--- src/rtl/cpu_types_pkg.sv ---
// Shared CPU-wide types: machine word and the RAM handshake state.
package cpu_types_pkg;

  typedef logic [31:0] word_t;

  typedef enum logic [1:0] {
    FREE   = 2'b00,
    BUSY   = 2'b01,
    ACCESS = 2'b10,
    ERROR  = 2'b11
  } ramstate_t;

endpackage

--- src/rtl/data_path_muxs_pkg.sv ---
// Arbiter FSM states, latched-transaction record and streak counter width.
package data_path_muxs_pkg;

  localparam int STREAK_W = 4;

  typedef enum logic [1:0] {
    IDLE = 2'b00,
    IBUS = 2'b01,
    DBUS = 2'b10,
    GAP  = 2'b11
  } arb_state_t;

  typedef enum logic [1:0] {
    OP_NONE   = 2'b00,
    OP_IFETCH = 2'b01,
    OP_DREAD  = 2'b10,
    OP_DWRITE = 2'b11
  } txn_op_t;

  typedef struct packed {
    txn_op_t              op;
    cpu_types_pkg::word_t addr;
    cpu_types_pkg::word_t store;
  } txn_t;

endpackage

--- src/rtl/arb_priority.sv ---
// Combinational grant decision: data wins unless the fairness streak has
// reached D_STREAK while an instruction fetch is waiting.
module arb_priority
  import data_path_muxs_pkg::*;
#(
  parameter int D_STREAK = 4
) (
  input  logic                i_req,
  input  logic                d_req,
  input  logic [STREAK_W-1:0] streak,
  input  logic                fair_en,
  output logic                grant_i,
  output logic                grant_d
);

  logic fair_turn;

  assign fair_turn = fair_en && i_req && (streak == STREAK_W'(D_STREAK));
  assign grant_d   = d_req && !fair_turn;
  assign grant_i   = i_req && !grant_d;

endmodule

--- src/rtl/memory_arbiter.sv ---
// Single-port RAM arbiter between ifetch and data requesters.
// Optional round-robin-ish fairness enabled by defining MEMORY_ARBITER_FAIRNESS_EN.
module memory_arbiter
  import cpu_types_pkg::*;
  import data_path_muxs_pkg::*;
#(
  parameter int D_STREAK = 4
) (
  input  logic      CLK,
  input  logic      RST,
  input  logic      iREN,
  input  word_t     iaddr,
  input  logic      dREN,
  input  logic      dWEN,
  input  word_t     daddr,
  input  word_t     dstore,
  output logic      iwait,
  output logic      dwait,
  output word_t     iload,
  output word_t     dload,
  output logic      ramREN,
  output logic      ramWEN,
  output word_t     ramaddr,
  output word_t     ramstore,
  input  word_t     ramload,
  input  ramstate_t ramstate,
  output logic      err
);

  arb_state_t          state_reg, state_next;
  txn_t                txn_reg;
  logic                abandon_reg;
  logic                d_req, grant_i, grant_d;
  logic                done, live_req, abandoned;
  logic [STREAK_W-1:0] streak;
  logic                fair_en;

  assign d_req     = dREN | dWEN;
  assign done      = (ramstate == ACCESS) || (ramstate == ERROR);
  assign live_req  = (state_reg == IBUS) ? iREN : d_req;
  // A requester that dropped at any point during its bus phase gets no completion.
  assign abandoned = abandon_reg || !live_req;

  arb_priority #(
    .D_STREAK (D_STREAK)
  ) u_arb_priority (
    .i_req   (iREN),
    .d_req   (d_req),
    .streak  (streak),
    .fair_en (fair_en),
    .grant_i (grant_i),
    .grant_d (grant_d)
  );

`ifdef MEMORY_ARBITER_FAIRNESS_EN
  logic [STREAK_W-1:0] streak_reg;

  always_ff @(posedge CLK) begin
    if (RST) begin
      streak_reg <= '0;
    end else if (state_reg == IDLE) begin
      if (grant_i) begin
        streak_reg <= '0;
      end else if (grant_d && iREN && (streak_reg != STREAK_W'(D_STREAK))) begin
        streak_reg <= streak_reg + 1'b1;
      end
    end
  end

  assign streak  = streak_reg;
  assign fair_en = 1'b1;
`else
  assign streak  = '0;
  assign fair_en = 1'b0;
`endif

  // State and transaction registers
  always_ff @(posedge CLK) begin
    if (RST) begin
      state_reg   <= IDLE;
      txn_reg     <= '0;
      abandon_reg <= 1'b0;
    end else begin
      state_reg <= state_next;
      case (state_reg)
        IDLE: begin
          abandon_reg <= 1'b0;
          if (grant_d) begin
            txn_reg <= '{op: (dWEN ? OP_DWRITE : OP_DREAD), addr: daddr, store: dstore};
          end else if (grant_i) begin
            txn_reg <= '{op: OP_IFETCH, addr: iaddr, store: '0};
          end
        end
        IBUS, DBUS: begin
          if (!live_req) abandon_reg <= 1'b1;
        end
        default: ;
      endcase
    end
  end

  always_comb begin
    state_next = state_reg;
    case (state_reg)
      IDLE: begin
        if (grant_d)      state_next = DBUS;
        else if (grant_i) state_next = IBUS;
      end
      IBUS, DBUS: begin
        if (done) state_next = GAP;
      end
      GAP:     state_next = IDLE;
      default: state_next = IDLE;
    endcase
  end

  always_comb begin
    iwait    = 1'b1;
    dwait    = 1'b1;
    iload    = '0;
    dload    = '0;
    ramREN   = 1'b0;
    ramWEN   = 1'b0;
    ramaddr  = '0;
    ramstore = '0;
    err      = 1'b0;
    if (state_reg == IBUS || state_reg == DBUS) begin
      ramREN   = (txn_reg.op != OP_DWRITE);
      ramWEN   = (txn_reg.op == OP_DWRITE);
      ramaddr  = txn_reg.addr;
      ramstore = txn_reg.store;
      if (done) begin
        err = (ramstate == ERROR);
        if (!abandoned) begin
          if (state_reg == IBUS) begin
            iwait = 1'b0;
            iload = ramload;
          end else begin
            dwait = 1'b0;
            dload = ramload;
          end
        end
      end
    end
  end

endmodule

--- config.mk ---
export PLATFORM = ihp-sg13g2
export DESIGN_NAME = memory_arbiter
export DESIGN_NICKNAME = d
export VERILOG_FILES = /design/src/rtl/cpu_types_pkg.sv /design/src/rtl/data_path_muxs_pkg.sv /design/src/rtl/arb_priority.sv /design/src/rtl/memory_arbiter.sv
export SDC_FILE = /design/constraint.sdc
export NUM_CORES = 1
export LEC_CHECK = 0
export BUFFER_PORTS_ARGS = -buffer_cell sg13g2_buf_1
export CORE_MARGIN = 30
export CORE_UTILIZATION = 40
export CTS_CLUSTER_SIZE = 6
export DETAILED_ROUTE_END_ITERATION = 10
export GPL_TIMING_DRIVEN = 0
export PLACE_DENSITY_LB_ADDON = 0.3
export REMOVE_ABC_BUFFERS = 1
export SYNTH_ARGS = -nofsm -noshare
export SYNTH_HDL_FRONTEND = slang
export SYNTH_SLANG_ARGS = --single-unit
--- constraint.sdc ---
create_clock -name CLK -period 2.6 [get_ports CLK]
set_clock_uncertainty 0.2 [all_clocks]
set_input_delay 0.52 -clock CLK [delete_from_list [all_inputs] [get_ports CLK]]
set_output_delay 0.52 -clock CLK [all_outputs]
set_load 0.05 [all_outputs]
# --- Word-level counts from Yosys, hierarchy flattened ---
# Index checks and enable logic that the tools add are counted.
word_totals:
  regBits: 69
  in_bits: 135
  word_cells: 61
classes:
  eq_ne: 10
  muxes: 32
  bitwise: 1
  n_reduce_logical: 13
op_table:
  columns: ["operator", "count"]
  rows:
  - ["2-to-1 mux 32 bit", 10]
  - ["2-to-1 mux 66 bit", 2]
  - ["2-to-1 mux 1 bit", 15]
  - ["== test 2 bit, second input constant", 5]
  - ["2-to-1 mux 2 bit", 3]
  - ["!= test 2 bit, second input constant", 3]
  - ["case mux 2 bit (3 select lines)", 1]
  - ["AND reduction 2 bit", 3]
  - ["nonzero test 2 bit", 2]
  - ["logical OR 1 bit", 3]
  - ["!= test 3 bit, second input constant", 1]
  - ["== test 2 x 1 -> 1 bit, second input constant", 1]
  - ["zero test 1 bit", 2]
  - ["zero test 2 bit", 1]
  - ["case mux 1 bit (2 select lines)", 1]
  - ["OR reduction 2 bit", 1]
  - ["logical AND 1 bit", 1]
  - ["bitwise OR 1 bit", 1]

# --- Longest topological paths before layout ---
# Gate-level depths: netlist (run 1).
logic_depth:
  depth_word: 7
  ltp_mapped: 7
  mapped_depth_nobuf: 4

# --- Cells and area by module ---
# A second synthesis (run 1) with hierarchy kept.
unflattened:
  hier_cells: 525
  area_unflattened_um2: 8300.8
by_module_without_submodules:
  columns: ["mod", "instances", "cells_each", "area_per_inst_um2"]
  rows:
  - ["memory_arbiter", 1, 519, 8244.6]
  - ["arb_priority", 1, 6, 56.2]

# --- Least setup slack after synthesis (run 1) ---
# No wires, ideal clock.
synth_timing:
  path_kind: "input to output"
  startpoint: "input ramstate[1]"
  endpoint: "output iload[12]"
  t_arrival_ns: 1.171
  required_time_ns: 1.880
  setup_slack_ns: 0.709
  stages: 5
  cell_sequence: "nor2b_1 -> and3_1 -> buf_4 -> buf_4 -> and2_1"
synth_via:
  elab_chain_len: 4
  elab_cells_between_ends: 5
  cone_classes: "eq/ne (2); mux (2); reduce/logical (1)"
synth_lines:
  columns: ["item", "line", "source"]
  rows:
  - ["start: declaration", "memory_arbiter.sv:26", "input ramstate_t ramstate,"]
  - ["== test 2 bit", "memory_arbiter.sv:39", "assign done = (ramstate == ACCESS) || (ramstate == ERROR);"]
  - ["logical OR 1 bit *", "memory_arbiter.sv:39", null]
  - ["2-to-1 mux 32 bit *", "memory_arbiter.sv:132", "if (done) begin"]
  - ["2-to-1 mux 32 bit *", "memory_arbiter.sv:127", "if (state_reg == IBUS || state_reg == DBUS) begin"]
  - ["end: declaration", "memory_arbiter.sv:19", "output word_t iload,"]
# Every way passes the cells marked *; elsewhere a longest branch is shown, timed or not.

# --- Worst setup path in the final report (run 1) ---
layout_timing:
  startpoint: "register state_reg[0]"
  endpoint: "output ramaddr[11]"
layout_via:
  elab_chain_len: 3
  elab_cells_between_ends: 4
  cone_classes: "eq/ne (2); mux (1); reduce/logical (1)"
layout_lines:
  columns: ["item", "line", "source"]
  rows:
  - ["start: declaration", "memory_arbiter.sv:30", "arb_state_t state_reg, state_next;"]
  - ["start signal: assignment", "memory_arbiter.sv:84", "state_reg <= state_next;"]
  - ["== test 2 x 1 -> 1 bit / == test 2 bit (equally long branches)", "memory_arbiter.sv:127", null]
  - ["logical OR 1 bit *", "memory_arbiter.sv:127", null]
  - ["2-to-1 mux 32 bit *", "memory_arbiter.sv:127", null]
  - ["end: declaration", "memory_arbiter.sv:23", "output word_t ramaddr,"]
# Marks and branches as above.

==> results of run 1 <==
[layout make-up]
cell class	count	share of cell area
flip-flops and latches	69	0.3377
multi-input cells	352	0.3211
repair buffers	334	0.2422
tie cells	69	0.05004
clock buffers	17	0.03916
clock inverters	11	0.005983
inverters	7	0.003807
[kinds of logic (layout without fill, tap and decap cells)]
group,after synthesis,after routing,share of synthesized area
flip-flops,69,69,0.4573
buffers and inverters,52,369,0.1073
AND/OR/NAND/NOR,214,214,0.2557
other,1,69,0.0009818
AO/OA/AOI/OAI,138,138,0.1788
[worst min path at each step]
stage	from	end	slack, ps	cells past startpoint
floorplan	abandon_reg	abandon_reg	70	2
global placement	abandon_reg	abandon_reg	90	2
detailed placement	abandon_reg	abandon_reg	100	2
finish	abandon_reg	abandon_reg	100	2
CTS	abandon_reg	abandon_reg	110	2
global route	abandon_reg	abandon_reg	130	2
[worst max-delay path, stage by stage, from the launching register on]
cell	delay, ps
dfrbpq_1	240
nor2b_2	170
or2_1	110
buf_1	110
buf_1	200
buf_1	210
and2_1	120
buf_1	220
[cells in the final DEF (no fill, tap or decap), drive strengths merged]
| cell | instances |
|---|---|
| a21oi | 71 |
| a221oi | 1 |
| a22oi | 33 |
| and2 | 128 |
| and3 | 3 |
| buf | 351 |
| dfrbpq | 69 |
| inv | 18 |
| nand2 | 4 |
| nand2b | 1 |
| nor2 | 38 |
| nor2b | 35 |
| nor3 | 2 |
| o21ai | 33 |
| or2 | 3 |
| tiehi | 69 |
[power by group]
group          total (W)  switching, W  internal [W]
Combinational   0.000606      0.000425      0.000182
Sequential       0.00162     0.0000378       0.00158
Clock           0.000787      0.000311      0.000476
[metrics by stage]
step | hold slack, ps | worst slack (ps) | setup TNS (ps)
CTS | 107.3 | 132.1 | 0
finish | 103.3 | 159.3 | 0
floorplan | 71.20 | -946.6 | -72410
detailed placement | 98.44 | 162.8 | 0
global placement | 89.41 | -1759 | -143870
global route | 126.2 | 6.841 | 0
[per-layer routing]
layer   wire (um)  GRT usage  part of all wire
Metal5          0          0                 0
Metal4        651          0             0.027
Metal3      11390     0.1373              0.46
Metal2      12460     0.2072              0.51
==> reports/metrics.csv, run 1 <==
stage,metric,value,unit
status,status,"finished, violations left",
status,failing checks,max-fanout violations,
final_layout,Area Overhead vs Synth,35.36,%
logic_synthesis,#FFs+latches synth,69,
sta,RSZ-0062 raised after global routing,no,
place,Detailed Place HPWL,21450,um
power,leakage,529.9,nW
logic_synthesis,Cells after Synth,474,
grt,via count of the first global-routing pass,4453,
clock_tree,post-CTS setup buffer count,0,
sta,fin crit share,0.9387,
sta,Worst Tran Pin Value,258.4,ps
setup_path,Worst Setup EP,ramaddr[11],
grt,Overflow after GRT,0,
floorplanning,number of core rows,35,
setup_path,reg2reg setup slack,1030,ps
final_layout,nets,985,
clock_tree,root buffer cell,buf_4,
route,Post-DRT Antenna Nets,0,
setup_path,Critical R2R Capture,txn_reg[55],
floorplanning,Die Y,196.0,um
route,initial DRC count,242,
clock_tree,Post-CTS Hold Fix Bufs,0,
floorplanning,floorplan core area,17910,sq um
setup_path,reg2reg start,state_reg[0],
power,power density over cell area,300.7,nW/um^2
final_layout,number of diodes,0,
final_layout,post-layout util,0.5589,
place,Placer Congestion,0.6452,
clock_tree,CTS Sinks,69,
route,1st-pass router iterations,4,
grt,overall global routing resource usage,0.08430,
setup_path,startpoint types,register,
setup_path,CP endpoint kind,output pin,
clock_tree,H-Tree Depth,4,
final_layout,Post-Layout Inst Area,10010,sq um
route,# DRC,0,
route,drt total wl,24500,um
logic_synthesis,sequential area share after synthesis,0.4573,
logic_synthesis,YS warnings,1,
route,vias per cell,5.092,
hold_path,hold crit path type,reg2reg,
floorplanning,Die Wd,196.0,um
clock_tree,PostCTS Resize Cnt,0,
logic_synthesis,Area contributors post-synth,"dfrbpq_1 (46%), and2_1 (16%), a21oi_1 (8.6%), buf_8 (7.3%), a22oi_1 (4.8%)",
place,Post-DP Area,9556,sq um
logic_synthesis,Synth Cell Area,7394,sq um
logic_synthesis,Synth top area share,0.4573,
sta,"Setup violations, final",0,
logic_synthesis,Post-synth top cells,"and2_1 (128), a21oi_1 (70), dfrbpq_1 (69)",
logic_synthesis,prevailing post-synth register cell,dfrbpq_1,
sta,Fmax achieved,409.7,MHz
floorplanning,die area,38400,sq um
setup_path,Reg2Reg Depth,7,
clock_tree,Worst-path clk slew,30,ps
setup_path,Arrival @ worst endpoint,1720,ps
sta,max-fanout violation count,1,
setup_path,Crit. Startpoint,state_reg[0],
final_layout,fraction of layout cells with a size suffix above 1,0.02561,
floorplanning,# Taps,0,
final_layout,Largest register FFs,66,
sta,Slew Limit Fails,0,
grt,initial antenna violation count,0,
clock_tree,later-pin clock latency in the skew report,330,ps
clock_tree,CTS Buf Count,17,
logic_synthesis,Yosys cell types,22,
route,DR WL/cell,28.52,um
sta,fin crit period,2441,ps
place,placed cells,831,
power,Total Power,0.003009,W
floorplanning,Initial Util,0.4129,
final_layout,Fill cells,1085,
logic_synthesis,synthesized area per cell,15.60,sq um
logic_synthesis,cell taking the most area after synthesis,dfrbpq_1,
clock_tree,TritonCTS clock tree,built,
floorplanning,Top Ports,268,
clock_tree,clock buffer depth,2,
final_layout,"Cell Count, Final, Fillers Out",859,
sta,Final Hold Fails,0,
place,I/O Buffers,267,
logic_synthesis,top-count cell post-synth,and2_1,
grt,first-pass GRT wire length,35540,um
final_layout,multi-input combinational cell area,3213,sq um
route,detailed-route via count,4374,
setup_path,Setup CP Type,reg2out,
setup_path,"critical path fanouts, max",8,
final_layout,register area,3380,sq um
sta,Slew headroom,0.8969,
setup_path,Critical Path RT,1880,ps
run,Max-cap violations,0,
power,maximum vdd drop,0.003873,V
grt,largest net degree at the start of global routing,17,
Note: power is estimated with default switching activity, not from simulation.
==> run 2, diff against run 1 <==
--- a/config.mk
+++ b/config.mk
@@ -6,7 +6,6 @@
 export NUM_CORES = 1
 export LEC_CHECK = 0
 export BUFFER_PORTS_ARGS = -buffer_cell sg13g2_buf_1
-export CORE_MARGIN = 30
 export CORE_UTILIZATION = 40
 export CTS_CLUSTER_SIZE = 6
 export DETAILED_ROUTE_END_ITERATION = 10
==> reports/metrics.csv, run 2 (synthesis results as in run 1) <==
stage,metric,value,unit
status,failing checks,max-fanout violations,
grt,via count of the first global-routing pass,4388,
clock_tree,post-CTS setup buffer count,0,
run,Max-cap violations,0,
power,share of total power in the clock network,0.261,
clock_tree,clock buffer depth,2,
power,Sequential Power Share,0.538,
floorplanning,# Taps,0,
final_layout,post-layout util,0.5605,
floorplanning,Initial Util,0.4129,
sta,fin crit period,2473,ps
status,status,"finished, violations left",
power,Int Power,0.002239,W
power,Net Switching,0.0007593,W
power,combinational share of power,0.201,
floorplanning,Die Y,171.0,um
final_layout,fraction of layout cells with a size suffix above 1,0.04545,
sta,fin crit share,0.9512,
setup_path,startpoint types,register,
final_layout,Area Overhead vs Synth,35.76,%
power,leakage,533.0,nW
route,vias per cell,5.063,
place,Placer Congestion,0.5651,
grt,largest net degree at the start of global routing,17,
setup_path,"critical path fanouts, max",8,
setup_path,Critical Path RT,1880,ps
setup_path,reg2reg setup slack,960,ps
final_layout,number of diodes,0,
floorplanning,die area,29230,sq um
sta,setup TNS,0,ps
clock_tree,PostCTS Resize Cnt,8,
final_layout,nets,984,
power,maximum vdd drop,0.005428,V
grt,first-pass GRT wire length,30940,um
route,drt total wl,20930,um
clock_tree,Worst-path clk slew,30,ps
sta,Fmax achieved,404.3,MHz
grt,initial antenna violation count,0,
floorplanning,Die Wd,171.0,um
grt,Overflow after GRT,0,
place,Detailed Place HPWL,17910,um
setup_path,Setup CP Type,reg2out,
power,sw frac,0.2532,
sta,Worst Tran Pin Value,266.7,ps
sta,"Setup violations, final",0,
setup_path,Arrival @ worst endpoint,1750,ps
floorplanning,Top Ports,268,
route,detailed-route via count,4344,
grt,overall global routing resource usage,0.09439,
floorplanning,floorplan core area,17910,sq um
clock_tree,H-Tree Depth,4,
clock_tree,Post-CTS Hold Fix Bufs,0,
floorplanning,number of core rows,35,
sta,Slew headroom,0.8936,
clock_tree,CTS Sinks,69,
route,1st-pass router iterations,4,
route,initial DRC count,216,
power,power density over cell area,298.7,nW/um^2
clock_tree,later-pin clock latency in the skew report,330,ps
sta,RSZ-0062 raised after global routing,no,
final_layout,Largest register FFs,66,
hold_path,hold crit path type,reg2reg,
route,DR WL/cell,24.39,um
clock_tree,TritonCTS clock tree,built,
clock_tree,root buffer cell,buf_4,
setup_path,CP endpoint kind,output pin,
place,I/O Buffers,267,
sta,Final Hold Fails,0,
route,Post-DRT Antenna Nets,0,
clock_tree,CTS Buf Count,17,
route,# DRC,0,
sta,Slew Limit Fails,0,
final_layout,most frequent cells in the layout,"buf_1 (316), and2_1 (128), a21oi_1 (70)",
sta,max-fanout violation count,1,
final_layout,"commonest non-fill, non-tap cell in the layout",buf_1,
## run 2: changes by cell type in the layout (fill, tap and decap cells not counted)
cell / before / now
buf_1: 334 / 316
buf_2: 0 / 16
buf_4: 1 / 2
## run 2: cell type report
type	count	area (sq um)
Sequential cell	69	3380
Multi-Input combinational cell	352	3213
Tie cell	69	500.8
Clock inverter	11	59.88
Inverter	7	38.10
Timing Repair Buffer	333	2453
Clock buffer	17	391.9
Fill cell	1064	7871
## run 2: worst max-delay path: stages, from the launching register on
cell and delay [ps]:
dfrbpq_1 230, nor2b_2 170, or2_1 140, buf_1 170, buf_1 190, buf_1 190, and2_1 120, buf_1 210
## run 2: through the flow
step,area (sq um),hold WS (ps),std cells,power (W),worst slack [ps]
2_1_floorplan,7132,71.20,497,0.002003,-946.6
3_3_place_gp,9070,90.00,764,0.002173,-1720
3_5_place_dp,9549,92.27,830,0.002226,-69.89
4_1_cts,10020,101.5,858,0.003016,0.5964
5_1_grt,10040,115.1,858,0.003128,0.7525
6_report,10040,99.03,858,0.002999,126.8
## run 2: power groups by stage
stage	clock [W]	combinational, W	sequential, W
CTS	0.000800	0.000602	0.00161
global placement	0	0.000549	0.00162
detailed placement	0	0.000598	0.00163
floorplan	0	0.000386	0.00162
global route	0.000846	0.000659	0.00162
finish	0.000781	0.000602	0.00161
## run 2: path summary, 6_finish.rpt
kind,startpoint,endpoint,cells after the start
max reg2reg,state_reg[1],txn_reg[38],8
min,abandon_reg,abandon_reg,2
max,state_reg[0],ramstore[20],7
min reg2reg,abandon_reg,abandon_reg,2
## run 2: routing by layer
| layer | vias up | wire (um) | global-route usage |
|---|---|---|---|
| Metal1 | 2329 | - | - |
| Metal2 | 1932 | 11500 | 0.2539 |
| Metal3 | 83 | 9058 | 0.1364 |
| Metal5 | - | 0 | 0 |
| Metal4 | 0 | 375 | 0.0001563 |
==> run 3, diff against run 2 <==
--- a/config.mk
+++ b/config.mk
@@ -5,6 +5,7 @@
 export SDC_FILE = /design/constraint.sdc
 export NUM_CORES = 1
 export LEC_CHECK = 0
+export ABC_AREA = 1
 export BUFFER_PORTS_ARGS = -buffer_cell sg13g2_buf_1
 export CORE_UTILIZATION = 40
 export CTS_CLUSTER_SIZE = 6
@@ -14,4 +15,5 @@
 export REMOVE_ABC_BUFFERS = 1
 export SYNTH_ARGS = -nofsm -noshare
 export SYNTH_HDL_FRONTEND = slang
+export SYNTH_HIERARCHICAL = 1
 export SYNTH_SLANG_ARGS = --single-unit
==> reports/metrics.csv, run 3 <==
stage,metric,value,unit
setup_path,worst path cell trace,inv_2 -> nand2_2 -> inv_2 -> nor2_2 -> buf_1 -> buf_1 -> buf_2 -> buf_1 -> nor2b_1 -> buf_1,
setup_path,most frequent CP cell,buf_1,
sta,RSZ-0062 raised after global routing,no,
setup_path,startpoint types,register,
logic_synthesis,Cells after Synth,625,
route,detailed-route via count,4821,
power,leakage,638.6,nW
final_layout,"commonest non-fill, non-tap cell in the layout",buf_1,
place,placed cells,984,
logic_synthesis,cell taking the most area after synthesis,dfrbpq_1,
final_layout,most frequent cells in the layout,"buf_1 (337), nor2_1 (101), inv_1 (86)",
sta,max-fanout violation count,1,
sta,Slew Limit Fails,0,
clock_tree,clock buffer depth,2,
setup_path,CP endpoint kind,output pin,
route,Metal4 WL,270,um
logic_synthesis,#FFs+latches synth,69,
status,status,"finished, violations left",
run,Max-cap violations,0,
floorplanning,# Taps,0,
final_layout,Area Overhead vs Synth,32.46,%
grt,via count of the first global-routing pass,5079,
floorplanning,Die Wd,183.1,um
logic_synthesis,top-count cell post-synth,nor2_1,
sta,Slew headroom,0.8939,
floorplanning,floorplan core area,21240,sq um
sta,"Setup violations, final",0,
clock_tree,H-Tree Depth,4,
logic_synthesis,prevailing post-synth register cell,dfrbpq_1,
hold_path,hold crit path type,reg2reg,
clock_tree,Post-CTS Hold Fix Bufs,0,
clock_tree,root buffer cell,buf_8,
logic_synthesis,sequential area share after synthesis,0.3852,
grt,initial antenna violation count,0,
final_layout,fraction of layout cells with a size suffix above 1,0.1185,
clock_tree,CTS Sinks,69,
floorplanning,Die Y,183.1,um
grt,first-pass GRT wire length,34240,um
place,Placer Congestion,0.5537,
place,Post-DP Area,10800,sq um
setup_path,Setup CP Type,reg2out,
grt,largest net degree at the start of global routing,17,
power,power density over cell area,394.5,nW/um^2
route,Metal3 WL,9810,um
route,top layer in use,Metal4,
power,maximum vdd drop,0.007299,V
final_layout,nets,1139,
logic_synthesis,synthesized area per cell,14.04,sq um
logic_synthesis,YS warnings,4,
route,initial DRC count,188,
clock_tree,later-pin clock latency in the skew report,290,ps
sta,fin crit share,0.9153,
setup_path,Arrival @ worst endpoint,1660,ps
logic_synthesis,Area contributors post-synth,"dfrbpq_1 (39%), nor2_1 (8.4%), nor2b_1 (6.6%), nand2_1 (6.2%), nor3_2 (5.8%)",
floorplanning,Initial Util,0.4132,
sta,Fmax achieved,420.2,MHz
route,DR WL/cell,22.42,um
setup_path,reg2reg setup slack,930,ps
grt,Overflow after GRT,0,
route,wl on Metal2,12630,um
setup_path,critical path's largest stage delay,240,ps
floorplanning,die area,33530,sq um
power,Total Power,0.004585,W
route,vias per cell,4.759,
setup_path,crit path max-delay cell type,dfrbpq_1,
sta,fin crit period,2380,ps
route,# DRC,0,
final_layout,"Cell Count, Final, Fillers Out",1013,
final_layout,Post-Layout Inst Area,11620,sq um
final_layout,number of diodes,0,
logic_synthesis,Synth top area share,0.3852,
logic_synthesis,Yosys cell types,26,
floorplanning,Top Ports,268,
setup_path,"critical path fanouts, max",8,
sta,worst hold slack,94.79,ps
route,drt total wl,22710,um
place,I/O Buffers,267,
status,failing checks,max-fanout violations,
route,Post-DRT Antenna Nets,0,
final_layout,Largest register FFs,66,
place,Detailed Place HPWL,19300,um
grt,overall global routing resource usage,0.09028,
logic_synthesis,Synth Cell Area,8774,sq um
clock_tree,TritonCTS clock tree,built,
floorplanning,number of core rows,38,
setup_path,Critical Path RT,1880,ps
route,1st-pass router iterations,4,
sta,Final Hold Fails,0,
logic_synthesis,Post-synth top cells,"nor2_1 (101), inv_1 (75), nand2_1 (75)",
clock_tree,Worst-path clk slew,30,ps
clock_tree,CTS Buf Count,17,
sta,Worst Tran Pin Value,266.1,ps
[run 3: power breakdown]
group / total (W) / internal (W) / switching [W]
clock: 0.00132 / 0.000932 / 0.000386
combinational: 0.00145 / 0.000429 / 0.00102
sequential: 0.00181 / 0.00174 / 0.0000776
[run 3: cell families after synthesis]
logic type	synth area share
other cells	0.001654
flops	0.3852
compound gates	0.09409
buf+inv	0.1592
simple gates	0.3598
[run 3: final cells by class]
| type | count | area, sq um |
|---|---|---|
| clock buffer | 17 | 749.3 |
| clock inverter | 11 | 59.88 |
| timing repair buffer | 338 | 2455 |
| sequential | 69 | 3380 |
| fill | 1328 | 9613 |
| multi-input combinational | 424 | 3983 |
| inverter | 80 | 459.0 |
| tie | 74 | 537.1 |
[run 3: layer usage]
| metal | vias up | global-route usage |
|---|---|---|
| Metal1 | 2670 | - |
| Metal4 | 0 | 0 |
| Metal3 | 64 | 0.1443 |
| Metal2 | 2087 | 0.2254 |
| Metal5 | - | 0 |
[run 3: worst max-delay path, delay by kind of cell, from the launching register on]
| kind | cells | cell delay, ps |
|---|---|---|
| buffers and inverters | 7 | 980 |
| DFF | 1 | 240 |
| and+or+nand+nor | 3 | 140 |
[run 3: final timing paths]
path,start,to,depth (start not counted)
setup / recovery,state_reg[1],ramstore[13],10
hold / removal,txn_reg[17],txn_reg[17],2
setup reg to reg,state_reg[0],txn_reg[62],9
hold reg to reg,txn_reg[17],txn_reg[17],2
[run 3: repair_timing]
item / in CTS / in global routing
setup endpoints to repair: 0 / 12
gates resized for setup: 0 / 1
setup buffers: 0 / 1
[run 3: per-stage QoR]
step           TNS, ps  worst slack [ps]    util
6_report             0             220.2  0.5473
5_1_grt              0             60.49  0.5473
4_1_cts              0             50.54  0.5469
3_5_place_dp     -7160            -244.9  0.5088
3_3_place_gp   -250860             -3695  0.4849
2_1_floorplan  -138290             -1803       -
